`src/rtl/pla_vector_sweeper.sv`:
```
// Stimulus sweeper and response capture for a combinational PLA core.
// Walks an inclusive vector range, counting onsets and signing the responses.
module pla_vector_sweeper #(
    parameter int          N_IN     = 21,
    parameter logic [31:0] SIG_SEED = 32'h0000_0000,
    parameter logic [31:0] SIG_POLY = 32'h04C1_1DB7
) (
    input  logic            clk,
    input  logic            rst,
    input  logic            start,
    input  logic [N_IN-1:0] cfg_first,
    input  logic [N_IN-1:0] cfg_last,
    output logic [N_IN-1:0] vec_out,
    output logic            vec_valid,
    input  logic            vec_ready,
    input  logic            y_in,
    output logic            busy,
    output logic            done,
    output logic [N_IN:0]   onset_count,
    output logic [31:0]     signature
);

    typedef enum logic [1:0] {
        S_IDLE,
        S_RUN,
        S_DONE
    } state_t;

    state_t          state_q, state_d;
    logic [N_IN-1:0] vec_q, vec_d;
    logic [N_IN-1:0] last_q, last_d;
    logic [N_IN:0]   cnt_q, cnt_d;
    logic [31:0]     sig_q, sig_d;
    logic            fb;

    always_comb begin
        state_d = state_q;
        vec_d   = vec_q;
        last_d  = last_q;
        cnt_d   = cnt_q;
        sig_d   = sig_q;
        fb      = sig_q[31] ^ y_in;
        unique case (state_q)
            S_IDLE, S_DONE: begin
                if (start) begin
                    vec_d   = cfg_first;
                    last_d  = cfg_last;
                    cnt_d   = '0;
                    sig_d   = SIG_SEED;
                    state_d = (cfg_first > cfg_last) ? S_DONE : S_RUN;
                end
            end
            S_RUN: begin
                if (vec_ready) begin
                    cnt_d = cnt_q + {{N_IN{1'b0}}, y_in};
                    sig_d = {sig_q[30:0], 1'b0} ^ (fb ? SIG_POLY : 32'h0);
                    // Compare before incrementing so an all-ones last never wraps
                    if (vec_q == last_q) begin
                        state_d = S_DONE;
                    end else begin
                        vec_d = vec_q + 1'b1;
                    end
                end
            end
            default: state_d = S_IDLE;
        endcase
    end

    always_ff @(posedge clk) begin
        if (rst) begin
            state_q <= S_IDLE;
            vec_q   <= '0;
            last_q  <= '0;
            cnt_q   <= '0;
            sig_q   <= SIG_SEED;
        end else begin
            state_q <= state_d;
            vec_q   <= vec_d;
            last_q  <= last_d;
            cnt_q   <= cnt_d;
            sig_q   <= sig_d;
        end
    end

    assign vec_out     = vec_q;
    assign vec_valid   = (state_q == S_RUN);
    assign busy        = (state_q == S_RUN);
    assign done        = (state_q == S_DONE);
    assign onset_count = cnt_q;
    assign signature   = sig_q;

endmodule

```
`config.mk`:
```
export PLATFORM = ihp-sg13g2
export DESIGN_NAME = pla_vector_sweeper
export DESIGN_NICKNAME = d
export VERILOG_FILES = /design/src/rtl/pla_vector_sweeper.sv
export SDC_FILE = /design/constraint.sdc
export NUM_CORES = 1
export LEC_CHECK = 0
export BUFFER_PORTS_ARGS = -buffer_cell sg13g2_buf_2
export CAP_MARGIN = 20
export CORE_MARGIN = 24
export CORE_UTILIZATION = 25
export CTS_BUF_LIST = sg13g2_buf_4
export DETAILED_ROUTE_END_ITERATION = 16
export SETUP_SLACK_MARGIN = 0.15
export SYNTH_ARGS = -nofsm -noshare
export SYNTH_HDL_FRONTEND = slang
export SYNTH_SLANG_ARGS = --single-unit
```
`constraint.sdc`:
```
create_clock -name clk -period 1.4 [get_ports clk]
set_input_delay 0.07 -clock clk [delete_from_list [all_inputs] [get_ports clk]]
set_output_delay 0.07 -clock clk [all_outputs]
set_load 0.05 [all_outputs]
```
# [Yosys cells after proc, flatten, opt, wreduce, memory -nomap -nowiden]
# Index checks and enable logic that the tools add are counted.
[totals] output_inout_bits=78 reg_bits=98 elab_cells=40 in_bits=47
[classes] addsub=2 reduce_logical=7 n_bitwise=2 mux=16 order_cmp=1 eq_ne=7
[ops] op="32-bit 2-to-1 mux" n=2
[ops] op="32-bit case mux with 2 select lines" n=1
[ops] op="21-bit 2-to-1 mux" n=3
[ops] op="22-bit 2-to-1 mux" n=2
[ops] op="22-bit case mux with 2 select lines" n=1
[ops] op="21-bit case mux with 2 select lines" n=1
[ops] op="32-bit by 27-bit bitwise XOR with 32-bit output" n=1
[ops] op="27-bit 2-to-1 mux" n=1
[ops] op="22-bit by 1-bit adder with 22-bit output" n=1
[ops] op="21-bit by 1-bit adder with 21-bit output (second input constant)" n=1
[ops] op="21-bit == test" n=1
[ops] op="21-bit > comparator" n=1
[ops] op="2-bit 2-to-1 mux" n=4
[ops] op="2-bit inequality test (second input constant)" n=3
[ops] op="3-bit AND reduction" n=2
[ops] op="2-bit case mux with 2 select lines" n=1
[ops] op="4-bit AND reduction" n=1
[ops] op="2-bit by 1-bit == test with 1-bit output (second input constant)" n=1
[ops] op="2-bit == test (second input constant)" n=1
[ops] op="2-bit logical NOT" n=1
[ops] op="2-bit by 1-bit inequality test with 1-bit output (second input constant)" n=1
[ops] op="2-bit AND reduction" n=1
[ops] op="2-bit nonzero test" n=1
[ops] op="2-bit OR reduction" n=1
[ops] op="1-bit bitwise XOR" n=1

# [Depth between registers and ports, before layout]
# Gate-level depths: netlist of the first run.
[logic_depth] ltp_word=5 mapped_depth=9 depth_no_buf=6

# [Worst setup path before layout of the first run]
# Ideal clock, no wire load.
[synth_path] path_kind="register to register" startpoint="register cnt_q[2] (netlist: onset_count[2])" endpoint="register cnt_q[17] (netlist: onset_count[17])" stages_incl_launch_ff=8 setup_time_ps=120 arrival_time_ps=1466 synth_period_minus_slack_ps=1585 t_required_ps=1280 path_buffers=1 setup_slack_ps=-185 path_cell_list="dfrbpq_1 -> nand4_1 -> or4_1 -> buf_4 -> nor4_2 -> nand4_1 -> nor2b_1 -> a21o_1"
[synth_between] elab_chain_cells=3
[synth_lines] item="start, declared" line="32" source="logic [N_IN:0] cnt_q, cnt_d;"
[synth_lines] item="start signal, assigned" line="80" source="cnt_q <= cnt_d;"
[synth_lines] item="22-bit by 1-bit adder with 22-bit output" line="55" source="cnt_d = cnt_q + {{N_IN{1'b0}}, y_in};"
[synth_lines] item="22-bit 2-to-1 mux" line="54" source="if (vec_ready) begin"
[synth_lines] item="22-bit case mux with 2 select lines" line="43" source="unique case (state_q)"
# Every way passes these cells. The select of a mux whose other input is x is not followed.
# A chain may end at the register's enable or synchronous reset.

# [Final worst setup path of the first run]
[layout_path] startpoint="register vec_q[14] (netlist: vec_out[14])" endpoint="register vec_q[5] (netlist: vec_out[5])"
[layout_between] elab_chain_cells=3
[layout_lines] item="start, declared" line="30" source="logic [N_IN-1:0] vec_q, vec_d;"
[layout_lines] item="start signal, assigned" line="78" source="vec_q <= vec_d;"
[layout_lines] item="21-bit == test" line="58" source="if (vec_q == last_q) begin"
[layout_lines] item="2-bit inequality test (no source line)"
[layout_lines] item="4-bit AND reduction (no source line)"
# Every way passes these cells.

==> impl_summary.md, run 1 <==
CTS
The clock tree root driver cell is sg13g2_buf_4. The number of buffers created by CTS is 17. The clock transition time at the flip-flop clock pins of the worst setup and hold paths is 0.06 ns. The tree built by TritonCTS fans out to about 100 sinks. The clock latency at the later pin of the worst-skew pair is between 0.3 and 0.4 ns.

In this run the deepest clock path goes through 2 buffers. The CTS H-tree depth is 4. TritonCTS built the clock tree.

Route
The first detailed-routing pass ran for 5 iterations. Using the TritonRoute via totals, the vias-per-cell ratio works out to around 5.8. The total wire length after detailed routing is between 30000 and 40000 um. The number of design rule violations left after detail routing is 0. The detailed router's first-iteration violation count is between 300 and 400. The total Metal4 wirelength after detailed routing is about 1200 um. In this run the remaining antenna-violating nets after routing total 0.

Dividing the detail-routed wire length by the instance count gives roughly 28 um. The routed length on Metal3 is 13100 um. The detailed-route via count is around 6300. The detailed router put a total of 16500 um of wire on Metal2.

Worst setup path
The minimum setup slack among reg-to-reg paths is between 0.02 and 0.03 ns. At the worst endpoint, the arrival time is about 1.6 ns. The worst register-to-register path has a depth of 9. The critical path startpoint category is a flop. The kind of end point of the critical path is a flop. Along the worst path, the maximum fanout reaches 8. The kind of critical path is reg -> reg. The data required time of the critical path is 1.59 ns.

Min path
The class of the tightest hold or removal check is in -> reg. The number of cells traversed by the worst hold path is 3.

Layout
The total non-filler cell area in the finished layout is approximately 14000 um2. 0 antenna diodes ended up in the layout. In the final layout, the share of cells above drive strength 1 is 22.4%. The final instance count without filler cells is roughly 1100. The layout net count is roughly 1100. In the final layout, flip-flops and latches occupy 4850 um2. The layout overhead on the synthesized area is 35.1%. In the final layout, the multi-input gates occupy about 5500 um2. The fill cell total of the finished layout is between 2000 and 3000.

Floorplanning
The top-level I/O count is between 100 and 150. The die boundary height is around 250 um. In this run the core area contains 53 standard-cell rows. Across the placement rows, the number of tap cells is 0. The initial standard-cell utilization of the core is 25.8%. The area enclosed by the die boundary is ~65000 um2. The floorplan die width is roughly 250 um. The placeable core region is slightly above 40000 um2.

Synth
For this run, the number of Yosys warnings is 1. The number of unique standard cell types used by synthesis is 31. The cell taking the most area after synthesis is sg13g2_dfrbpq_1. Multiplexer cells account for less than 1% of the synthesized area. Summing the areas of all and, or, nand and nor instances in the mapped netlist gives 27.4% of the synthesized area. For this run, the register share of the synthesized area comes to between 40% and 50%. The post-synthesis cell count is 719.

The mean post-synth cell area is ~15 um2. The mapped netlist covers about 11000 um2. After synthesis, the cell types taking the most area are sg13g2_dfrbpq_1, sg13g2_a21oi_1, sg13g2_nand2_1. The synthesized design contains 98 register bits.

Summing the areas of all compound-gate instances in the mapped netlist gives around 14% of the synthesized area. The dominant combinational cell family by area after synthesis is simple AND/OR/NAND/NOR gates. The share of the synthesized area in the top cell type is between 40% and 50%. The fraction of synthesized cell area in xor and xnor cells is slightly below 7%.

For this run, the leading register cell type out of synthesis is sg13g2_dfrbpq_1.

STA
The count of final hold-check violations is 0. The final setup skew is 0.00802 ns. The actual transition at the worst max-transition pin is about 0.28 ns. Setup repair after global routing could not meet its margin everywhere. The worst pin sits at a relative slew slack of 88.8%. The highest achievable clock rate is between 0.7 and 0.8 GHz. The number of slew-limit violations in the final report is 0. The clock period minus final worst setup slack is around 1.4 ns. The max-fanout violation count is 1. Setup violations remaining at the end of the flow were counted as 0. The share of the cycle needed by the critical path after routing is 98.1%.

Placement
The number of buffers inserted by port buffering is approximately 120. The detailed-placement wirelength estimate is around 25000 um. The number of instances in the placed design is 977. The last weighted congestion value of the routability-driven placer is between 0.4 and 0.5. The placed instances occupy a cell area of around 13000 um2.

Run
The max-capacitance violation count is 0.

Status
The checks that failed: max-fanout violations. The flow ran to the end, but the final reports show violations.

Global route
The number of antenna violations at the first check in global routing is 0. The first global-routing pass estimated between 40000 and 50000 um of wire. The number of global-route vias before repair is roughly 6200. Entering global routing, the biggest net connects 17 pins. The overall fraction of global-route tracks in use is 6.20%.

The overflow left after global routing is 0.

Power
The power density over cell area is between 400 and 500 nW/um2. The static leakage power is approximately 1700 nW. The worst ir drop on vdd is roughly 9 mV.
-- cell type report --
class / count / area share [%]
Clock buffer: 17 / 1.72
Clock inverter: 15 / 0.568
Inverter: 21 / 0.833
Multi-Input combinational cell: 540 / 37.9
Sequential cell: 98 / 33.8
Tie cell: 98 / 4.95
Timing Repair Buffer: 297 / 20.2
-- power by group --
group          switching [mW]  internal [mW]
Sequential             0.0755           3.93
Combinational           0.706          0.494
Clock                   0.691          0.477
Total                    1.47           4.90
-- per-stage QoR --
stage	hold slack (ns)	TNS (ns)	utilization, %	total power, mW	worst slack [ns]
2_1_floorplan	0.176	-0.0376	-	4.76	-0.0376
3_3_place_gp	0.262	0	31.3	5.09	0.0644
3_5_place_dp	0.265	0	31.3	5.10	0.0418
4_1_cts	0.0215	0	34.0	6.35	0.0568
5_1_grt	0.0314	-0.410	34.8	6.64	-0.0630
6_report	0.0501	0	34.8	6.38	0.0265
-- flip-flops by register name, indices dropped and copies added (netlist names) --
name / flops
last_q: 21
onset_count: 22
signature: 32
state_q: 2
vec_out: 21
-- worst paths after layout --
| kind | endpoint | from |
|---|---|---|
| worst max register to register | vec_out[5]$_SDFFE_PP0P_ | vec_out[14]$_SDFFE_PP0P_ |
| worst min register to register | signature[18]$_SDFFE_PP0P_ | signature[18]$_SDFFE_PP0P_ |
| worst min-delay path | vec_out[17]$_SDFFE_PP0P_ | cfg_first[17] |
| worst max-delay path | vec_out[5]$_SDFFE_PP0P_ | vec_out[14]$_SDFFE_PP0P_ |
-- critical path, stage by stage (launching register included) --
cell	delay, ns
sg13g2_dfrbpq_2	0.22
sg13g2_xor2_1	0.11
sg13g2_nor4_2	0.18
sg13g2_nand4_1	0.17
sg13g2_o21ai_1	0.15
sg13g2_buf_1	0.12
sg13g2_buf_8	0.09
sg13g2_buf_8	0.08
sg13g2_or2_1	0.07
sg13g2_a21oi_1	0.07
-- repair_timing --
action,CTS,global route
setup endpoints to repair,55,84
hold endpoints to repair,25,0
resized for setup,26,41
setup buffers,33,19
pin swaps,22,51
hold buffers,25,0
cloned,0,0
-- cell families after synthesis --
logic type,Yosys count
DFF,98
AOI/OAI and AO/OA,158
xor gates and xnor gates,51
buffers and inverters,80
and+or+nand+nor,328
other,1
muxes,3
-- cells in the final DEF (no fill, tap or decap), types with 5 or more instances in the layout --
cell,instances
sg13g2_and2_1,5
sg13g2_a22oi_1,12
sg13g2_buf_1,107
sg13g2_nor2b_1,20
sg13g2_dlygate4sd3_1,24
sg13g2_dfrbpq_2,29
sg13g2_xor2_1,27
sg13g2_buf_4,23
sg13g2_nand3_1,50
sg13g2_xnor2_1,24
sg13g2_nand2b_1,26
sg13g2_nor4_2,13
sg13g2_inv_1,35
sg13g2_or2_1,18
sg13g2_a221oi_1,8
sg13g2_and4_1,5
sg13g2_nand3b_1,5
sg13g2_dfrbpq_1,69
sg13g2_buf_2,147
sg13g2_nand2_1,86
sg13g2_a21o_1,10
sg13g2_tiehi,98
sg13g2_nor2_1,42
sg13g2_o21ai_1,37
sg13g2_buf_8,11
sg13g2_a21oi_1,90
sg13g2_nand4_1,24
-- layer usage --
layer | part of all wire (%) | track usage, %
Metal5 | 0 | 0
Metal2 | 54 | 15.7
Metal4 | 3.8 | 0.127
Metal3 | 43 | 9.63
-- synth_stat cells, drive strengths merged (10+ instances only) --
| cell | n |
|---|---|
| a21o | 10 |
| a21oi | 91 |
| a22oi | 12 |
| buf | 59 |
| dfrbpq | 98 |
| inv | 21 |
| nand2 | 90 |
| nand2b | 28 |
| nand3 | 50 |
| nand4 | 24 |
| nor2 | 44 |
| nor2b | 21 |
| nor4 | 17 |
| o21ai | 37 |
| or2 | 18 |
| xnor2 | 24 |
| xor2 | 27 |
Note: power is estimated with default switching activity, not from simulation.
==> inputs of run 2 (changes only) <==
--- a/config.mk
+++ b/config.mk
@@ -8,9 +8,10 @@
 export BUFFER_PORTS_ARGS = -buffer_cell sg13g2_buf_2
 export CAP_MARGIN = 20
 export CORE_MARGIN = 24
-export CORE_UTILIZATION = 25
+export CORE_UTILIZATION = 45
 export CTS_BUF_LIST = sg13g2_buf_4
 export DETAILED_ROUTE_END_ITERATION = 16
+export PLACE_DENSITY = 0.7
 export SETUP_SLACK_MARGIN = 0.15
 export SYNTH_ARGS = -nofsm -noshare
 export SYNTH_HDL_FRONTEND = slang
==> run 2 against run 1 <==
The flow finishes with violations (max-fanout violations, negative setup slack); sequential power hardly changed; global-route usage grew 2.6 points; final area shrank 1.7%; worst hold slack worse by 0.021 ns; clock skew is 0.0013 ns higher; first-iteration DRC count decreased by 4.8%; via count is 2.0% lower; clock power about the same; largest power group unchanged.
==> impl_summary.md, run 2 (synthesized netlist as in run 1, its figures left out) <==
Route
The routed length per instance was 25.6 um (was 28.4 um). The routed length on Metal3 was 11800 um (was 13100 um). The total Metal4 wirelength after detailed routing is 1070 um (was 1180 um). The total wire length after detailed routing is 27500 um (was 30800 um). The length of the first detailed-routing pass in iterations came to 5 (unchanged). The detailed-route via count is 6129 (was 6253). The sum of routed wire segments on Metal2 came to 14600 um (was 16500 um).

The detailed-route vias per instance is 5.71 (was 5.76). The number of design rule violations left after detail routing is 0 (unchanged). The number of antenna-violating nets in the routed design is 0 (unchanged).

The detailed router's first-iteration violation count is 379 (was 398).

Global route
The number of antenna violations at the first check in global routing is 0 (unchanged). The number of global-route vias before repair was 5983 (was 6184). The pin count of the biggest net entering global routing is 17 (unchanged). The first-pass GRT wire length is 41200 um (was 45300 um). The overall fraction of global-route tracks in use is 8.78% (was 6.20%). The overflow left after global routing is 0 (unchanged).

Layout
The flip-flop count of the largest register, all copies and words added is 32 (unchanged). The total non-filler cell area in the finished layout is 14100 um2 (was 14400 um2). Top library cells by usage in the layout, fill and taps aside: sg13g2_buf_2, sg13g2_buf_1, sg13g2_tiehi (unchanged). The layout overhead on the synthesized area came to 32.8% (was 35.1%). The commonest non-fill, non-tap cell in the layout is sg13g2_buf_2 (unchanged). The layout net count is 1107 (was 1120). The number of inserted diodes came to 0 (unchanged). The fraction of layout cells with a size suffix above 1 is 21.8% (was 22.4%).

Power
The post-layout total power is 6.29 mW (was 6.38 mW). The worst ir drop on vdd is 7.47 mV (was 9.03 mV). The power density over cell area came to 445 nW/um2 (was 444 nW/um2).

The static leakage power is 627 nW (was 1730 nW).

CTS
The clock tree root driver cell is sg13g2_buf_4 (unchanged). The clock tree from TritonCTS is done (unchanged). The CTS sink count is 98 (unchanged).

The clock transition time at the flip-flop clock pins of the worst setup and hold paths is 0.05 ns (was 0.06 ns). The number of buffers created by CTS is 17 (unchanged). The CTS H-tree depth is 4 (unchanged). The clock latency at the later pin of the worst-skew pair is 0.31 ns (about the same). The clock tree buffer depth came to 2 (unchanged).

Floorplanning
The area enclosed by the die boundary was 40700 um2 (was 64700 um2). The number of well taps is 0 (unchanged). The die boundary height is 202 um (was 254 um). The number of standard-cell rows in the floorplan is 40 (was 53).

The placeable core region is 23200 um2 (was 41300 um2). The floorplan die width is 202 um (was 254 um). The top-level I/O count is 125 (unchanged).

The initial standard-cell utilization of the core is 45.8% (was 25.8%).

STA
The worst relative slew slack is 89.2% (was 88.8%). The count of final hold-check violations was 0 (unchanged). The clock period minus final worst setup slack is 1.50 ns (was 1.37 ns). The final setup skew was 0.00936 ns (was 0.00802 ns). The minimum setup slack in the final design is -0.102 ns (was 0.0265 ns). The max-fanout violation count is 1 (unchanged).

The actual transition at the worst max-transition pin came to 0.271 ns (was 0.280 ns). The number of setup violations in the final report came to 21 (was 0). The share of the cycle needed by the critical path after routing is 107% (was 98.1%). The highest achievable clock rate is 0.666 GHz (was 0.728 GHz).

Setup repair after global routing missed its margin: yes (unchanged). The number of slew-limit violations in the final report is 0 (unchanged).

Worst setup path
The kind of critical path was reg -> reg (unchanged). The critical path startpoint category was a flop (unchanged). The kind of end point of the critical path is a flop (unchanged). The maximum fanout along the worst path was 8 (unchanged). The data required time of the critical path came to 1.58 ns (was 1.59 ns). The minimum setup slack among reg-to-reg paths was -0.10 ns (was 0.03 ns).

The arrival time reported for the critical path endpoint is 1.68 ns (was 1.56 ns).

Status
Outcome: complete, but fails checks (unchanged). Violated checks: max-fanout violations, negative setup slack (was max-fanout violations).

Placement
The detailed-placement wirelength estimate came to 21500 um (was 24600 um). The worst setup slack before clock tree synthesis was -0.0162 ns (was 0.0418 ns). The number of buffers inserted by port buffering is 124 (unchanged). The last weighted congestion value of the routability-driven placer was 0.512 (was 0.495). The placement-stage cell area is 12900 um2 (about the same).

Min path
The class of the tightest hold or removal check was in -> reg (unchanged).

Run
The max-capacitance violation count is 0 (unchanged).
run 2: cell types whose count changed in the layout (fill, tap and decap cells not counted), sizes merged:
cell	delta
buf	-12
dlygate4sd2	-1
run 2: path summary, 6_finish.rpt:
check / start / end / cells past startpoint
worst min-delay path: y_in / onset_count[0]$_SDFFE_PP0P_ / 4
worst min register to register: last_q[17]$_SDFFE_PP0P_ / last_q[17]$_SDFFE_PP0P_ / 2
worst max-delay path: vec_out[13]$_SDFFE_PP0P_ / vec_out[5]$_SDFFE_PP0P_ / 8
worst max register to register: vec_out[13]$_SDFFE_PP0P_ / vec_out[5]$_SDFFE_PP0P_ / 8
run 2: final cells by class:
| type | instances | area, um2 |
|---|---|---|
| Multi-Input combinational cell | 540 | 5410 |
| Clock inverter | 15 | 81.6 |
| Clock buffer | 17 | 247 |
| Fill cell | 1317 | 9090 |
| Timing Repair Buffer | 284 | 2710 |
| Sequential cell | 98 | 4860 |
| Tie cell | 98 | 711 |
| Inverter | 21 | 116 |
run 2: routing by layer:
| metal | global-route usage (%) | vias to the layer above | part of all wire (%) |
|---|---|---|---|
| Metal3 | 13.7 | 198 | 43 |
| Metal2 | 22.3 | 2775 | 53 |
| Metal4 | 0 | 2 | 3.9 |
| Metal5 | 0 | - | 0.036 |
| Metal1 | - | 3154 | - |
run 2: where the power goes:
group          internal (mW)  switching, mW
clock network          0.477          0.659
logic                  0.456          0.695
registers               3.94         0.0675
run 2: worst max-delay path, stage by stage (launching register included):
cell and delay (ns):
sg13g2_dfrbpq_2 0.20, sg13g2_xor2_1 0.11, sg13g2_nor4_2 0.19, sg13g2_nand4_1 0.22
sg13g2_o21ai_1 0.22, sg13g2_buf_4 0.19, sg13g2_buf_8 0.10, sg13g2_o21ai_1 0.06
sg13g2_a21oi_1 0.08
run 2: per-stage QoR:
step	TNS, ns	utilization (%)	hold WS, ns	std cells
finish	-1.29	60.8	0.0295	1073
global route	-2.01	60.8	0.0158	1073
CTS	0	59.8	0.00582	1059
detailed placement	-0.0427	55.5	0.267	978
global placement	0	55.5	0.253	978
floorplan	-0.0376	-	0.176	816
run 2: what timing repair did:
item / 4_1_cts / 5_1_grt
hold endpoints to repair: 23 / 1
resized for setup: 27 / 32
hold buffers: 23 / 1
pin swaps: 23 / 29
setup buffers: 26 / 13
setup endpoints to repair: 54 / 61
